**src/rtl/regfile_2r1w_sb.sv**
```systemverilog
// Two-read/one-write register file with registered reads and a per-register busy scoreboard.
// Optional write-to-read forwarding is enabled by defining REGFILE_BYPASS_EN.
module regfile_2r1w_sb #(
   parameter int DATA_W   = 32,
   parameter int ADDR_W   = 5,
   parameter int ZERO_REG = 1
) (
   input  logic              i_clk,
   input  logic              i_rst,
   input  logic              i_rd_en,
   input  logic [ADDR_W-1:0] i_rd_addr_a,
   input  logic [ADDR_W-1:0] i_rd_addr_b,
   output logic [DATA_W-1:0] o_rd_data_a,
   output logic [DATA_W-1:0] o_rd_data_b,
   output logic              o_rd_busy_a,
   output logic              o_rd_busy_b,
   input  logic              i_wr_en,
   input  logic [ADDR_W-1:0] i_wr_addr,
   input  logic [DATA_W-1:0] i_wr_data,
   input  logic              i_sb_set_en,
   input  logic [ADDR_W-1:0] i_sb_set_addr,
   output logic [ADDR_W:0]   o_busy_count
);

   localparam int DEPTH = 2 ** ADDR_W;

   logic [DATA_W-1:0] r_mem [DEPTH];
   logic [DEPTH-1:0]  r_busy;
   logic [ADDR_W:0]   r_busy_count;
   logic [DATA_W-1:0] r_rd_data [2];
   logic              r_rd_busy [2];

   logic [DEPTH-1:0]  w_busy_nxt;
   logic [ADDR_W-1:0] w_rd_addr [2];
   logic [DATA_W-1:0] w_rd_data [2];
   logic              w_rd_busy [2];
   logic              w_wr_ok;
   logic              w_sb_ok;

   function automatic logic f_is_zero(input logic [ADDR_W-1:0] addr);
      return (ZERO_REG != 0) && (addr == {ADDR_W{1'b0}});
   endfunction

   function automatic logic [ADDR_W:0] f_popcount(input logic [DEPTH-1:0] vec);
      logic [ADDR_W:0] cnt;
      cnt = {(ADDR_W+1){1'b0}};
      for (int i = 0; i < DEPTH; i++) begin
         cnt = cnt + {{ADDR_W{1'b0}}, vec[i]};
      end
      return cnt;
   endfunction

   assign w_wr_ok      = i_wr_en     & ~f_is_zero(i_wr_addr);
   assign w_sb_ok      = i_sb_set_en & ~f_is_zero(i_sb_set_addr);
   assign w_rd_addr[0] = i_rd_addr_a;
   assign w_rd_addr[1] = i_rd_addr_b;

   // Next busy vector: a new producer (set) wins over a same-cycle writeback (clear).
   always_comb begin
      w_busy_nxt = r_busy;
      for (int i = 0; i < DEPTH; i++) begin
         w_busy_nxt[i] = (w_sb_ok && (i_sb_set_addr == ADDR_W'(i))) ? 1'b1 :
                         (w_wr_ok && (i_wr_addr == ADDR_W'(i)))     ? 1'b0 :
                                                                      r_busy[i];
      end
   end

   for (genvar p = 0; p < 2; p++) begin : g_rd_port
      // Read-port selection: array contents, optional forwarding, zero-register override.
      always_comb begin
`ifdef REGFILE_BYPASS_EN
         w_rd_data[p] = (w_wr_ok && (i_wr_addr == w_rd_addr[p])) ? i_wr_data
                                                                 : r_mem[w_rd_addr[p]];
         w_rd_busy[p] = w_busy_nxt[w_rd_addr[p]];
`else
         w_rd_data[p] = r_mem[w_rd_addr[p]];
         w_rd_busy[p] = r_busy[w_rd_addr[p]];
`endif
         if (f_is_zero(w_rd_addr[p])) begin
            w_rd_data[p] = {DATA_W{1'b0}};
            w_rd_busy[p] = 1'b0;
         end else begin
            w_rd_data[p] = w_rd_data[p];
            w_rd_busy[p] = w_rd_busy[p];
         end
      end

      // Registered read outputs, held while no read is requested.
      always_ff @(posedge i_clk or posedge i_rst) begin
         if (i_rst) begin
            r_rd_data[p] <= {DATA_W{1'b0}};
            r_rd_busy[p] <= 1'b0;
         end else if (i_rd_en) begin
            r_rd_data[p] <= w_rd_data[p];
            r_rd_busy[p] <= w_rd_busy[p];
         end
      end
   end

   // Register array write port.
   always_ff @(posedge i_clk or posedge i_rst) begin
      if (i_rst) begin
         for (int i = 0; i < DEPTH; i++) begin
            r_mem[i] <= {DATA_W{1'b0}};
         end
      end else if (w_wr_ok) begin
         r_mem[i_wr_addr] <= i_wr_data;
      end
   end

   // Scoreboard state and its population count, updated on the same edge.
   always_ff @(posedge i_clk or posedge i_rst) begin
      if (i_rst) begin
         r_busy       <= {DEPTH{1'b0}};
         r_busy_count <= {(ADDR_W+1){1'b0}};
      end else begin
         r_busy       <= w_busy_nxt;
         r_busy_count <= f_popcount(w_busy_nxt);
      end
   end

   assign o_rd_data_a  = r_rd_data[0];
   assign o_rd_data_b  = r_rd_data[1];
   assign o_rd_busy_a  = r_rd_busy[0];
   assign o_rd_busy_b  = r_rd_busy[1];
   assign o_busy_count = r_busy_count;

endmodule

```
**config.mk**
```make
export PLATFORM = ihp-sg13g2
export DESIGN_NAME = regfile_2r1w_sb
export DESIGN_NICKNAME = d
export VERILOG_FILES = /design/src/rtl/regfile_2r1w_sb.sv
export SDC_FILE = /design/constraint.sdc
export NUM_CORES = 2
export LEC_CHECK = 0
export ABC_CLOCK_PERIOD_IN_PS = 62600
export BUFFER_PORTS_ARGS = -buffer_cell sg13g2_buf_2
export CORE_ASPECT_RATIO = 1.1
export CORE_MARGIN = 20
export CORE_UTILIZATION = 40
export CTS_BUF_LIST = sg13g2_buf_4
export DETAILED_ROUTE_END_ITERATION = 12
export HOLD_SLACK_MARGIN = 0.12
export SETUP_SLACK_MARGIN = 0.2
export SYNTH_ARGS = -nofsm -noshare
export SYNTH_HDL_FRONTEND = slang
export SYNTH_SLANG_ARGS = --single-unit
```
**constraint.sdc**
```tcl
create_clock -name i_clk -period 62.6 [get_ports i_clk]
set_input_delay 6.26 -clock i_clk [delete_from_list [all_inputs] [get_ports i_clk]]
set_output_delay 6.26 -clock i_clk [all_outputs]
set_load 0.1 [all_outputs]
```
Yosys cells after proc, flatten, opt, wreduce, memory -nomap -nowiden
Cells that the tools add are included.

storage, ports and cells
  register bits after elaboration = 1128
  bits of input ports = 57

operators by class
  mux-type cells = 81
  bitwise operators = 7
  $lt $le $gt $ge = 6
  eq/ne operators = 62
  reductions and logical operators = 69
  $add $sub $neg = 31

operators with widths
  kind                                                        count
  bitwise mux 1024 bit                                        1
  binary-select mux 32 bit (select 5 bit)                     2
  two-way mux 32 bit                                          7
  demux 32 bit (select 5 bit)                                 1
  equality test 5 bit, second input constant                  32
  adder 6 x 1 -> 6 bit                                        26
  equality test 5 x 4 -> 1 bit, second input constant         16
  two-way mux 1 bit                                           68
  logical AND 1 bit                                           65
  equality test 5 x 3 -> 1 bit, second input constant         8
  equality test 5 x 2 -> 1 bit, second input constant         4
  zero test 5 bit                                             4
  greater-or-equal comparator 6 bit, second input constant    3
  inverter 5 -> 6 bit                                         3
  less-than comparator 5 x 6 -> 1 bit, second input constant  2
  binary-select mux 1 bit (select 5 bit)                      2
  equality test 5 x 1 -> 1 bit, second input constant         2
  adder 5 x 1 -> 6 bit                                        1
  less-than comparator 6 x 1 -> 1 bit, second input constant  1
  adder 4 x 1 -> 5 bit                                        1
  adder 3 x 1 -> 4 bit                                        1
  adder 2 x 1 -> 3 bit                                        1
  adder 1 x 1 -> 2 bit                                        1
  bitwise AND 1 bit                                           2
  inverter 1 bit                                              2

Longest topological paths before layout
  word-level depth = 37
  depth in mapped cells = 23

Worst setup path before layout
OpenSTA, ideal clock, no wires.

  path kind = input -> register
  from = input i_wr_en
  to = register r_busy_count[4] (netlist: o_busy_count[4])
  stages on the path = 20
  arrival = 8.733 ns
  buffers on the path = 5
  path slack = 53.733 ns
  setup time = 0.134 ns
  cells stage by stage = nor2b_1 -> buf_2 -> nand4_1 -> buf_4 -> a22oi_1 -> buf_2 -> xnor2_1 -> buf_4 -> xnor2_1 -> xor2_1 -> mux2_1 -> and4_1 -> or4_1 -> nor4_2 -> and3_1 -> or3_2 -> buf_8 -> nand3_1 -> a221oi_1 -> a221oi_1

between the ends
  word-level cells in the longest chain between the ends = 35
  elaborated cells between the ends (all ways) = 128
  those cells by class = 31 x add/sub; 64 x mux; 1 x bitwise; 32 x reduce/logical

ends and longest elaborated chain
  item                                RTL line  source
  from (decl)                         17        input logic i_wr_en,
  bitwise AND 1 bit *                 53        assign w_wr_ok = i_wr_en & ~f_is_zero(i_wr_addr);
  logical AND 1 bit                   63        (w_wr_ok && (i_wr_addr == ADDR_W'(i))) ? 1'b0 :
  two-way mux 1 bit                   63
  two-way mux 1 bit                   62        w_busy_nxt[i] = (w_sb_ok && (i_sb_set_addr == ADDR_W'(i))) ? 1'b1 :
  adder 1 x 1 -> 2 bit                48        cnt = cnt + {{ADDR_W{1'b0}}, vec[i]};
  adder 2 x 1 -> 3 bit                48
  adder 3 x 1 -> 4 bit                48
  adder 4 x 1 -> 5 bit                48
  adder 5 x 1 -> 6 bit                48
  adder 6 x 1 -> 6 bit (25 in a row)  48
  adder 6 x 1 -> 6 bit *              48
  to (signal assigned)                115       r_busy_count <= {(ADDR_W+1){1'b0}};
  to (signal assigned)                118       r_busy_count <= f_popcount(w_busy_nxt);
  to (decl)                           29        logic [ADDR_W:0] r_busy_count;

Every way passes the cells marked *; elsewhere a longest branch is shown, timed or not.
A chain may end at the register's enable or synchronous reset.

Final worst setup path
  from = input i_wr_addr[3]
  to = register r_busy_count[4] (netlist: o_busy_count[4])

between the ends
  word-level cells in the longest chain between the ends = 37
  elaborated cells between the ends (all ways) = 161
  those cells by class = 31 x add/sub; 31 x eq/ne; 64 x mux; 2 x bitwise; 33 x reduce/logical

ends and longest elaborated chain
  item                                RTL line  source
  from (decl)                         18        input logic [ADDR_W-1:0] i_wr_addr,
  zero test 5 bit                     41, 63
  inverter 1 bit                      53
  bitwise AND 1 bit                   53
  logical AND 1 bit                   63
  two-way mux 1 bit                   63
  two-way mux 1 bit                   62
  adder 1 x 1 -> 2 bit                48
  adder 2 x 1 -> 3 bit                48
  adder 3 x 1 -> 4 bit                48
  adder 4 x 1 -> 5 bit                48
  adder 5 x 1 -> 6 bit                48
  adder 6 x 1 -> 6 bit (25 in a row)  48
  adder 6 x 1 -> 6 bit *              48

Marked as above.

==> flow_summary.yaml <==
synthesis:
  synth.distinct_cells: 36
  synth_cells: 4145
  yosys_warnings: 1
  synth_area_leader_cell: "dfrbpq_1"
  synth_area_per_cell_um2: 25.8
  ys_top_cells_by_area: "dfrbpq_1 (50%), mux4_1 (20%), mux2_1 (19%)"
  ys_seq_area_share_pct: 50.1
  syn_area_um2: 107000
  ys_seq_elements: 1095
  synth.top_cell.area_share_pct: 50.1
  syn-num-nets: 4202
route:
  wl_metal4_um: 4810
  vias: 37800
  drc: 0
  wl_metal3_um: 118000
  avgRoutedWirePerCell_um: 50.7
  vias_per_cell: 7.79
  drt_pre_antenna_iters: 5
  ant_nets: 0
  drtIter0Drc: 2184
  wirelength_um: 246000
  wl_metal2_um: 123000
clocking:
  clk_latency_ns: 0.68
  cts_buffers: 241
  cts_setup_buffers: 0
  cts_hold_buf: 0
  tritoncts: "built"
  cts-root-buf: "buf_4"
  post_cts_resized: 0
  clockBufferDepth: 4
  cts.sinks: 1095
  htreeDepth: 5
  clk_pin_slew_worst_paths_ns: 0.04
worst_setup_path:
  worstPathRequired_ns: 63.11
  r2r_setup_slack_ns: 59.62
  endpoint_kind: "flip-flop"
  worstPathArrival_ns: 10.03
  cp_max_fo: 8
  critPathLaunchType: "input port"
  setup.worst_path.class: "in2reg"
power:
  power_density_nw_per_um2: 17.2
  cellLeakagePower_nw: 10200
  ir_worst_vdd_mv: 0.434
timing:
  finalCriticalPeriod_ns: 9.52
  whs_ns: 0.291
  worstMarginPinSlew_ns: 0.890
  hold_viol: 0
  fmax_mhz: 105
  finalSetupViolations: 0
  maxSlewViolCount: 0
  slew_headroom_pct: 64.5
  period_share_pct: 15.2
  skew_ns: 0.0345
  drv_fanout: 1
  setup_tns_ns: 0
  rsz0062_at_grt: "false"
placed_design:
  hpwl_um: 181000
  port_buffers: 128
  gp_congestion: 0.488
  placed_cell_area_um2: 109000
die:
  dieArea_um2: 311000
  tap_cells: 0
  ios: 129
  core_region_area_um2: 265000
  row_count: 142
  start_util_pct: 40.4
  die_w_um: 533
  floorplan.die.height_um: 583
layout:
  final_common_cell: "mux2_1"
  antenna_cells: 0
  fillers: 14900
  final_core_util_pct: 43.0
  final_cell_mix: "mux2_1 (1097), dfrbpq_1 (1095), buf_1 (732)"
  final_layout_size_suffix_gt1_share_pct: 8.87
  register_area_um2: 53600
  multi_input_area_um2: 48800
  nets: 4779
  final_area_um2: 114000
  area_delta_synth_final_pct: 6.31
global_routing:
  grt_usage_pct: 9.99
  antenna_found_initial: 3
  grt_pass1_vias: 40100
  grt_max_degree: 17
  grt_overflow: 0
  grt_pass1_wl_um: 353000
min_path:
  hold_class: "reg2reg"
run:
  maxCapViolations: 0
outcome:
  violations: "max-fanout violations"
  status: "finished, violations left"
-- final timing paths --
check | cells after the start | from | end
worst max-delay path | 18 | i_wr_addr[3] | o_busy_count[4]
worst min-delay path | 2 | o_rd_data_b[18] | o_rd_data_b[18]
worst max register to register | 13 | r_busy[27] | o_busy_count[4]
worst min register to register | 2 | o_rd_data_b[18] | o_rd_data_b[18]
max in group asynchronous | 10 | i_rst | r_mem[138]
min in group asynchronous | 3 | i_rst | r_mem[732]
-- where the power goes --
part	internal, mW	total [mW]	switching [mW]
Combinational	0.216	0.418	0.201
Clock	0.150	0.343	0.184
Sequential	1.12	1.19	0.0686
-- cell type report --
| type | instances | share of cell area [%] |
|---|---|---|
| Clock inverter | 130 | 0.726 |
| Sequential cell | 1095 | 47.1 |
| Clock buffer | 241 | 3.07 |
| Timing Repair Buffer | 860 | 5.69 |
| Tie cell | 1 | 0.00638 |
| Multi-Input combinational cell | 2426 | 42.9 |
| Inverter | 97 | 0.464 |
-- cell families after synthesis --
kind of cell              after synthesis  synth area share, %
xor gates and xnor gates               48                0.651
AOI/OAI and AO/OA                     350                 3.25
other                                   1              0.00678
buffers and inverters                 623                 4.28
DFF                                  1095                 50.1
and+or+nand+nor                       371                 3.16
muxes                                1657                 38.5
-- stage by stage --
step | power [mW] | instances | worst slack, ns
floorplan | 1.60 | 4145 | 37.81
global placement | 1.61 | 4479 | 52.62
detailed placement | 1.62 | 4479 | 52.50
CTS | 1.94 | 4850 | 53.24
global route | 2.02 | 4850 | 52.88
finish | 1.95 | 4850 | 53.08
-- per-layer routing --
layer	vias to the layer above	global-route usage (%)	share of wire, %
Metal1	18300	-	-
Metal2	18700	23.1	50
Metal3	710	17.4	48
Metal4	10	0.0400	2.0
Metal5	-	0	0.035
-- Yosys cell counts --
cell      instances
a21o_1            6
inv_1            97
nand2b_1        132
buf_8             5
or2_1            22
a21oi_1          57
a22oi_1          99
buf_2            30
nor2_2            1
nand3b_1          5
and2_1           17
a21oi_2           6
or4_1             8
nor2_1           42
or3_2             1
mux2_1         1097
a221oi_1         13
mux4_1          560
xnor2_1          37
nor2b_1          23
dfrbpq_1       1095
tielo             1
xor2_1           11
o21ai_1         169
and4_1            3
nor4_2            1
nor3_1           16
buf_1           478
or3_1             1
nor2b_2           1
nand3_1          28
nand4_1          11
buf_4            13
and3_1            6
nand2_1          42
nor4_1           11
-- state kept, by name, indices dropped and copies added, names as in the netlist --
name	cells
o_rd_data_b	32
o_rd_data_a	32
o_rd_busy_b	1
o_rd_busy_a	1
o_busy_count	6
r_mem	992
r_busy	31
-- critical path, stage by stage --
cell	delay [ns]
buf_2	0.08
buf_1	0.15
nor2b_1	0.27
nand3_1	0.75
a22oi_1	0.40
buf_1	0.22
nor4_1	0.08
mux2_1	0.14
nor4_1	0.18
nand4_1	0.20
xor2_1	0.25
nand3b_1	0.15
nand4_1	0.23
and3_1	0.16
or3_2	0.20
nand3_1	0.08
a21oi_2	0.08
a221oi_1	0.14
Power figures use the tool's default switching activity.
